===== src/rtl/uart_pkg.sv =====
// Shared constants for the UART receive path: entry layout and default FIFO geometry.
package uart_pkg;
  localparam int DATA_W    = 9;
  localparam int ENTRY_W   = 11;
  localparam int DATA_LSB  = 0;
  localparam int DATA_MSB  = 8;
  localparam int FERR_BIT  = 9;
  localparam int PERR_BIT  = 10;
  localparam int DEF_DEPTH = 16;
  localparam int DEF_AW    = 4;

  // Field order matches the bit positions above (perr is the MSB).
  typedef struct packed {
    logic              perr;
    logic              ferr;
    logic [DATA_W-1:0] data;
  } rx_entry_t;
endpackage


===== src/rtl/uart_sync_fifo.sv =====
// Single-clock first-word-fall-through FIFO with separate level counter; shared by RX and TX paths.
module uart_sync_fifo #(
  parameter int DEPTH = 16,
  parameter int AW    = 4,
  parameter int W     = 11
) (
  input  logic         i_clk,
  input  logic         i_rst,
  input  logic         i_push,
  input  logic         i_pop,
  input  logic         i_flush,
  input  logic [W-1:0] i_wdata,
  output logic [W-1:0] o_rdata,
  output logic [AW:0]  o_level,
  output logic         o_full,
  output logic         o_empty
);
  logic [W-1:0]  mem [DEPTH];
  logic [AW-1:0] rd_ptr;
  logic [AW-1:0] wr_ptr;
  logic [AW:0]   level;
  logic          do_push;
  logic          do_pop;

  assign o_empty = (level == '0);
  assign o_full  = (level == (AW+1)'(DEPTH));
  assign do_pop  = i_pop && !o_empty;
  // A pop in the same cycle frees the slot, so a push into a full FIFO still lands.
  assign do_push = i_push && (!o_full || do_pop);

  // NOTE: the storage array has no reset; level/pointers alone define validity.
  always_ff @(posedge i_clk) begin
    if (do_push && !i_flush) mem[wr_ptr] <= i_wdata;
  end

  always_ff @(posedge i_clk) begin
    if (i_rst || i_flush) begin
      rd_ptr <= '0;
      wr_ptr <= '0;
      level  <= '0;
    end else begin
      if (do_push) wr_ptr <= wr_ptr + AW'(1);
      if (do_pop)  rd_ptr <= rd_ptr + AW'(1);
      case ({do_push, do_pop})
        2'b10:   level <= level + (AW+1)'(1);
        2'b01:   level <= level - (AW+1)'(1);
        default: level <= level;
      endcase
    end
  end

  assign o_rdata = mem[rd_ptr];
  assign o_level = level;
endmodule


===== src/rtl/uart_rx_fifo.sv =====
// Receive FIFO front-end: captures uart_rx frames on busy falling edge, clears its sticky errors, raises level irq.
module uart_rx_fifo
  import uart_pkg::*;
#(
  parameter int DEPTH = DEF_DEPTH,
  parameter int AW    = DEF_AW
) (
  input  logic              i_clk,
  input  logic              i_rst,
  input  logic [DATA_W-1:0] i_rx_data,
  input  logic              i_rx_busy,
  input  logic              i_rx_parity_err,
  input  logic              i_rx_overrun_err,
  output logic              o_rx_rst_err,
  input  logic              i_rd,
  input  logic              i_flush,
  input  logic              i_clr_ovf,
  input  logic [AW:0]       i_thresh,
  output logic [DATA_W-1:0] o_rd_data,
  output logic              o_rd_perr,
  output logic              o_rd_ferr,
  output logic              o_empty,
  output logic              o_full,
  output logic [AW:0]       o_level,
  output logic              o_ovf,
  output logic              o_irq
);
  logic               busy_q;
  logic               cap;
  logic               drop;
  rx_entry_t          wr_entry;
  logic [ENTRY_W-1:0] head;

  assign cap      = busy_q && !i_rx_busy;
  // A full FIFO only drops if no pop frees a slot this cycle; flush swallows the frame silently.
  assign drop     = cap && o_full && !i_rd && !i_flush;
  assign wr_entry = '{perr: i_rx_parity_err, ferr: i_rx_overrun_err, data: i_rx_data};

  uart_sync_fifo #(
    .DEPTH (DEPTH),
    .AW    (AW),
    .W     (ENTRY_W)
  ) u_fifo (
    .i_clk   (i_clk),
    .i_rst   (i_rst),
    .i_push  (cap),
    .i_pop   (i_rd),
    .i_flush (i_flush),
    .i_wdata (wr_entry),
    .o_rdata (head),
    .o_level (o_level),
    .o_full  (o_full),
    .o_empty (o_empty)
  );

  assign o_rd_data = head[DATA_MSB:DATA_LSB];
  assign o_rd_ferr = head[FERR_BIT];
  assign o_rd_perr = head[PERR_BIT];

  // NOTE: sequential state uses non-blocking assignments so every register samples pre-edge values.
  always_ff @(posedge i_clk) begin
    if (i_rst) begin
      busy_q       <= 1'b0;
      o_rx_rst_err <= 1'b0;
      o_ovf        <= 1'b0;
      o_irq        <= 1'b0;
    end else begin
      busy_q       <= i_rx_busy;
      o_rx_rst_err <= cap;
      if (drop)           o_ovf <= 1'b1;
      else if (i_clr_ovf) o_ovf <= 1'b0;
      o_irq        <= (i_thresh != '0) && (o_level >= i_thresh);
    end
  end
endmodule


===== config.mk =====
export PLATFORM = ihp-sg13g2
export DESIGN_NAME = uart_rx_fifo
export DESIGN_NICKNAME = d
export VERILOG_FILES = /design/src/rtl/uart_pkg.sv /design/src/rtl/uart_sync_fifo.sv /design/src/rtl/uart_rx_fifo.sv
export SDC_FILE = /design/constraint.sdc
export NUM_CORES = 1
export LEC_CHECK = 0
export BUFFER_PORTS_ARGS = -buffer_cell sg13g2_buf_1
export CORE_MARGIN = 17
export CORE_UTILIZATION = 45
export DETAILED_ROUTE_END_ITERATION = 10
export GPL_TIMING_DRIVEN = 0
export HOLD_SLACK_MARGIN = 0.03
export PLACE_DENSITY = 0.66
export SYNTH_ARGS = -nofsm -noshare
export SYNTH_HDL_FRONTEND = slang
export SYNTH_SLANG_ARGS = --single-unit

===== constraint.sdc =====
create_clock -name i_clk -period 2.3 [get_ports i_clk]
set_input_delay 0.46 -clock i_clk [delete_from_list [all_inputs] [get_ports i_clk]]
set_output_delay 0.46 -clock i_clk [all_outputs]
set_load 0.05 [all_outputs]

==> Word level (Yosys, flattened, before mapping) <==
Memory sizes are Yosys's and may differ from the RTL's. A register that Yosys moved wholly into a read port is not among the register bits.
Cells that the tools add are included.
W data, S select, Z words.
{ "totals": {"mem_bits_rw": 176, "memories": 1, "output_inout_bits": 21, "in_bits": 22, "word_cells": 42, "ff_bits": 17} }
{ "op_classes": {"reduce_logical": 19, "n_lt_le_gt_ge": 1, "n_eq_ne": 3, "n_addsub": 4, "muxes": 7} }
{ "memory_table": {"columns": ["memory", "words", "word_bits", "rd", "rd_ports_with_merged_regs", "write_ports", "line_no", "text"], "rows": [
  ["u_fifo.mem", 16, 11, 1, 1, 1, "uart_sync_fifo.sv:18", "logic [W-1:0] mem [DEPTH];"]
]} }
{ "ops": {"columns": ["operator", "n"], "rows": [
  ["$pmux W5 S2", 1],
  ["$add A4 B1 Y4 const B", 2],
  ["$logic_and A1 B1 Y1", 8],
  ["$mux W4", 2],
  ["$add A5 B1 Y5 const B", 1],
  ["$eq A5 B5 Y1 const B", 1],
  ["$ge A5 B5 Y1", 1],
  ["$logic_not A1 Y1", 5],
  ["$logic_not A5 Y1", 1],
  ["$reduce_bool A5 Y1", 1],
  ["$sub A5 B1 Y5 const B", 1],
  ["$mux W1", 4],
  ["$reduce_bool A2 Y1", 2],
  ["$eq A2 B1 Y1 const B", 1],
  ["$eq A2 B2 Y1 const B", 1],
  ["$logic_or A1 B1 Y1", 2]
]} }

==> Longest topological paths before layout <==
Gate-level depths: netlist (run 1).
{ "depth": {"depth_word": 8, "depth_mapped": 8} }

==> By module <==
From an unflattened synthesis (run 1), not the netlist that was laid out.
{ "unflattened": {"cells_unflattened": 643, "area_unflattened_um2": 17174.2} }
{ "modules_own_cells": {"columns": ["mod", "n_inst", "area_per_inst_um2", "cells_per_inst"], "rows": [
  ["uart_sync_fifo", 1, 16738.8, 612],
  ["uart_rx_fifo", 1, 435.4, 31]
]} }

==> Least setup slack after synthesis (run 1) <==
Ideal clock, no wire load.
{ "synth_path": {"path_type": "register to output", "from": "register (tool-made name)", "to": "output o_rd_ferr", "n_path_buf": 2, "arrival_ns": 1.213, "stages_incl_launch_ff": 5, "slack_ns": 0.627, "t_required_ns": 1.840, "cell_sequence": "dfrbpq_1 buf_1 buf_1 mux4_1 mux4_1"} }
{ "synth_lines": {"columns": ["item", "line_no", "text"], "rows": [
  ["end, declared", "uart_rx_fifo.sv:21", "output logic o_rd_ferr,"]
]} }

==> out/qor.yml, run 1 <==
core_um2: 36560
max_cap_viol_count: 0
relSlewSlack_pct: 81.40
n_antenna_cell: 0
die-area_um2: 52010
worstPathRequired_ns: 1.84
p_leak_nw: 1147
synth_top_flop_cell: "dfrbpq_1"
vias: 5568
cts_tree: "built"
critPathKind: "reg2out"
p_int_w: 0.006934
detail_route.wl_per_cell_um: 35.27
row_count: 50
synth_top_area_share_pct: 56.96
clk_pin_slew_ns: 0.03
syn2layout_area_growth_pct: 20.93
yosys-top-cells-count: "197 x dfrbpq_1, 177 x mux2_1, 55 x mux4_1"
synth_seq_cells: 197
rsz0062_at_grt: "no"
min_period_ns: 2.198
route.metal3.wl_um: 14860
tightest_slew_ns: 0.4664
yosys_warnings: 1
p_clk_share_pct: 37.9
yosys.area.top_type: "dfrbpq_1"
firstDrtPassIters: 4
status: "finished, violations left"
busiest_layer: "Metal2"
die_h_um: 228.1
grt_use_total_pct: 8.637
nets: 957
layout-drive-gt1-share_pct: 10.23
postSynthCellCount: 619
cts_root_buffer: "buf_8"
wl_metal2_um: 17840
finClkSkew_ns: 0.005775
fin_crit_sh_pct: 95.57
start_util_pct: 46.35
grt_pass1_wl_um: 49250
grt_max_degree: 17
drtAntennaViolNets: 0
netlist_area_um2: 16940
drc: 0
synth_area_per_cell_um2: 27.37
hpwl_um: 25160
crit_arrival_ns: 1.74
antenna_found_initial: 0
slew_viol_final: 0
whs_ns: 0.2726
cts_max_level: 5
grt_use_metal2_pct: 21.13
pwr-share-comb_pct: 4.5
first_global_vias: 6208
clock_latency_ns: 0.37
hold_class: "in2reg"
worstSetupEndpointType: "output pin"
setup_viol: 0
worstPathMaxFanout: 8
cp-start-kind: "flop"
drv_fanout: 1
vias_per_cell: 5.936
wl_um: 33080
ys_seq_area_share_pct: 56.96
port_buffers: 28
die_w_um: 228.1
metal4WireLength_um: 388
seqPwrFrac_pct: 57.6
final_util_pct: 56.05
violations: "max-fanout violations"
cts_inserted_buffers: 49
grt_overflow: 0
synth.distinct_cells: 30
metal3_usage_pct: 14.06
cts_num_sinks: 197
hold_viol_final: 0
ioPinCount: 43
nWellTaps: 0
p_sw_share_pct: 15.72
drtIter0Drc: 305
peakVddDrop_mv: 6.870
p_sw_w: 0.001293
timing.fmax_mhz: 455.0
gp_congestion: 0.5048
grt_use_metal4_pct: 0.06721
powerDensity_nw_per_um2: 401.6
ys_top_cells_by_area: "dfrbpq_1 57%, mux2_1 19%, mux4_1 12%, buf_8 2.6%, buf_1 1.6%"
yosysMostFrequentCell: "dfrbpq_1"
clk_path_buf_depth: 3
-- stage by stage --
| step | setup WS (ns) | cells | cell area [µm²] | setup TNS (ns) | power (W) |
|---|---|---|---|---|---|
| 4_1_cts | 0.003364 | 938 | 20480 | 0 | 0.008240 |
| 2_1_floorplan | 0.6269 | 815 | 18370 | 0 | 0.005052 |
| 3_3_place_gp | 0.1839 | 843 | 18570 | 0 | 0.005123 |
| 6_report | 0.1020 | 938 | 20490 | 0 | 0.008229 |
| 5_1_grt | 0.02733 | 938 | 20490 | 0 | 0.008422 |
| 3_5_place_dp | -0.04735 | 885 | 18880 | -0.04830 | 0.005141 |
-- layout by cell type (no fill, tap or decap), types with 2 or more instances in the layout --
master,netlist,routed
buf_2,6,14
a221oi_1,2,2
mux2_1,177,177
buf_1,37,90
a21oi_1,6,6
and4_1,2,2
and2_1,4,4
nand2_1,19,19
o21ai_1,2,2
or4_1,5,5
buf_16,0,16
nand2b_1,4,4
nand3_1,6,6
nor3_1,7,7
mux4_1,55,55
nor2b_1,5,5
a21o_1,2,2
nand4_1,2,2
buf_8,19,54
nor2_1,26,26
buf_4,3,9
xor2_1,4,4
tiehi,1,197
inv_1,8,13
or2_1,3,3
nor4_1,5,5
a22oi_1,4,4
xnor2_1,6,6
dfrbpq_1,197,196
-- layout make-up --
| cell class | count | area (µm²) |
|---|---|---|
| fillers | 1820 | 16070 |
| plain buffers | 64 | 829.2 |
| repair buffers | 70 | 577.0 |
| clock buffers | 49 | 1504 |
| clock inverters | 5 | 27.22 |
| inverters | 8 | 43.55 |
| tie cells | 197 | 1430 |
| multi-input cells | 348 | 6428 |
| flip-flops and latches | 197 | 9653 |
-- critical path, cell delays in order (launching register included) --
cell	delay, ns
dfrbpq_1	0.18
buf_4	0.15
buf_4	0.16
buf_8	0.13
mux4_1	0.31
mux4_1	0.27
buf_2	0.17
-- worst paths after layout --
kind / start / cells past startpoint / slack (ns) / endpoint
worst min register to register: u_fifo.mem[6][2] / 1 / 0.32 / u_fifo.mem[6][2]
worst max register to register: u_fifo.o_level[1] / 10 / 0.28 / u_fifo.mem[4][2]
worst min-delay path: i_rx_busy / 2 / 0.27 / busy_q
worst max-delay path: flop / 6 / 0.10 / o_rd_data[5]
-- kinds of logic after synthesis --
logic type,after synthesis,share of synthesized area [%]
multiplexers,232,31.32
other,1,0.04283
buffers and inverters,73,5.065
XOR/XNOR,10,0.8566
AND/OR/NAND/NOR,90,4.754
AO/OA/AOI/OAI,16,1.006
flip-flops,197,56.96
-- flip-flops by register name (all words and copies together) (netlist names), named ones only --
name,flops
u_fifo.o_level,5
u_fifo.mem,176
o_irq,1
u_fifo.wr_ptr,4
o_ovf,1
o_rx_rst_err,1
u_fifo.rd_ptr,4
busy_q,1
-- routing by layer --
metal,part of all wire [%],vias to the layer above
Metal1,-,2922
Metal2,54,2580
Metal3,45,66
Metal4,1.2,0
Metal5,0,-
-- power by group through the flow --
stage / Combinational (W) / Sequential [W] / Clock (W)
2_1_floorplan: 0.000277 / 0.00478 / 0
6_report: 0.000369 / 0.00474 / 0.00312
3_3_place_gp: 0.000345 / 0.00478 / 0
4_1_cts: 0.000365 / 0.00474 / 0.00314
5_1_grt: 0.000399 / 0.00474 / 0.00328
3_5_place_dp: 0.000360 / 0.00478 / 0
-- timing repair --
| action | CTS | global route |
|---|---|---|
| gates resized for setup | 25 | 2 |
| hold buffers | 0 | 0 |
| endpoints found under the setup margin | 10 | 10 |
| setup buffers | 0 | 0 |
| cloned | 0 | 0 |
Power figures use the tool's default switching activity.
==> run 2, diff against run 1 <==
--- a/config.mk
+++ b/config.mk
@@ -5,13 +5,13 @@
 export SDC_FILE = /design/constraint.sdc
 export NUM_CORES = 1
 export LEC_CHECK = 0
-export BUFFER_PORTS_ARGS = -buffer_cell sg13g2_buf_1
 export CORE_MARGIN = 17
 export CORE_UTILIZATION = 45
 export DETAILED_ROUTE_END_ITERATION = 10
+export DONT_BUFFER_PORTS = 1
 export GPL_TIMING_DRIVEN = 0
 export HOLD_SLACK_MARGIN = 0.03
-export PLACE_DENSITY = 0.66
+export PLACE_DENSITY = 0.64
 export SYNTH_ARGS = -nofsm -noshare
 export SYNTH_HDL_FRONTEND = slang
 export SYNTH_SLANG_ARGS = --single-unit
==> out/qor.yml, run 2 (same netlist as run 1, synthesis figures left out) <==
cts_max_level: 5
final_util_pct: 55.48
vias: 5619
clk_path_buf_depth: 3
rsz0062_at_grt: "no"
n_antenna_cell: 0
first_global_vias: 6099
drc: 0
timing.fmax_mhz: 449.3
fin_crit_sh_pct: 96.76
detail_route.wl_per_cell_um: 36.12
hpwl_um: 24800
hold_class: "in2reg"
regMostFlops: "u_fifo.mem"
largest_reg_flops: 176
cts_tree: "built"
die_h_um: 228.1
fillers: 1820
nets: 929
port_buffers: 0
worstPathMaxFanout: 8
antenna_found_initial: 0
tns_ns: 0
grt_use_total_pct: 8.570
die-area_um2: 52010
hold_buffers: 0
grt_max_degree: 17
clock_latency_ns: 0.37
total_power_w: 0.008194
clk_pin_slew_ns: 0.03
die_w_um: 228.1
worstSetupEndpointType: "output pin"
cts_inserted_buffers: 49
tightest_slew_ns: 0.4941
drtAntennaViolNets: 0
peakVddDrop_mv: 5.758
powerDensity_nw_per_um2: 404.0
hold_viol_final: 0
firstDrtPassIters: 4
status: "finished, violations left"
start_util_pct: 46.35
violations: "max-fanout violations"
drtIter0Drc: 261
layout_commonest_cell: "tiehi"
max_cap_viol_count: 0
ioPinCount: 43
syn2layout_area_growth_pct: 19.70
min_period_ns: 2.226
layout_common_cells: "197 x tiehi, 196 x dfrbpq_1, 177 x mux2_1"
cts_root_buffer: "buf_8"
slew_viol_final: 0
worstPathRequired_ns: 1.84
final_cells: 910
p_leak_nw: 1161
grt_pass1_wl_um: 48340
drv_fanout: 1
grt_overflow: 0
gp_congestion: 0.4915
cp-start-kind: "flop"
regArea_um2: 9653
multi_input_area_um2: 6428
cts_num_sinks: 197
setup_viol: 0
wl_um: 32870
crit_arrival_ns: 1.77
finClkSkew_ns: 0.009121
dp.cells: 857
nWellTaps: 0
critPathKind: "reg2out"
relSlewSlack_pct: 80.30
layout-drive-gt1-share_pct: 10.77
vias_per_cell: 6.175
row_count: 50
core_um2: 36560
run 2: worst paths after layout:
| kind | start | endpoint | slack [ns] | depth (start not counted) |
|---|---|---|---|---|
| setup / recovery | flop | o_rd_ferr | 0.07 | 4 |
| hold / removal | i_rx_busy | busy_q | 0.18 | 1 |
| setup reg to reg | u_fifo.o_level[0] | u_fifo.mem[9][1] | 0.18 | 10 |
| hold reg to reg | u_fifo.mem[3][9] | u_fifo.mem[3][9] | 0.31 | 1 |
run 2: per-stage QoR:
stage / hold WS (ns) / setup WS (ns) / instance area (µm²)
5_1_grt: 0.1428 / 0.01195 / 20280
2_1_floorplan: 0.2985 / 0.6269 / 18370
3_3_place_gp: 0.3084 / 0.1877 / 18370
6_report: 0.1754 / 0.07447 / 20280
3_5_place_dp: 0.3092 / 0.04555 / 18670
4_1_cts: 0.1529 / 0.02520 / 20260
run 2: cell type report:
class | instances | share of cell area [%]
Sequential cell | 197 | 47.59
Multi-Input combinational cell | 348 | 31.69
Clock buffer | 49 | 7.416
Tie cell | 197 | 7.049
Buffer | 64 | 4.070
Timing Repair Buffer | 42 | 1.834
Inverter | 8 | 0.2147
Clock inverter | 5 | 0.1342
run 2: worst max-delay path, cell delays in order, from the launching register on:
cell,delay (ns)
dfrbpq_2,0.29
buf_1,0.24
buf_4,0.24
mux4_1,0.28
mux4_1,0.34
run 2: timing repair:
item	CTS	global route
endpoints found under the setup margin	11	66
setup buffers	0	0
gates resized for setup	17	11
run 2: layer usage:
layer	routed length [µm]	track usage [%]	vias up	share of wire (%)
Metal5	0	0	-	0
Metal4	632	0.02520	0	1.9
Metal3	15180	14.29	68	46
Metal2	17060	20.57	2697	52
Metal1	-	-	2854	-
run 2: power by group:
part | total (W) | switching, W | internal (W)
sequential | 0.00474 | 0.0000240 | 0.00472
clock | 0.00311 | 0.00104 | 0.00207
combinational | 0.000337 | 0.000210 | 0.000126
total | 0.00819 | 0.00128 | 0.00691
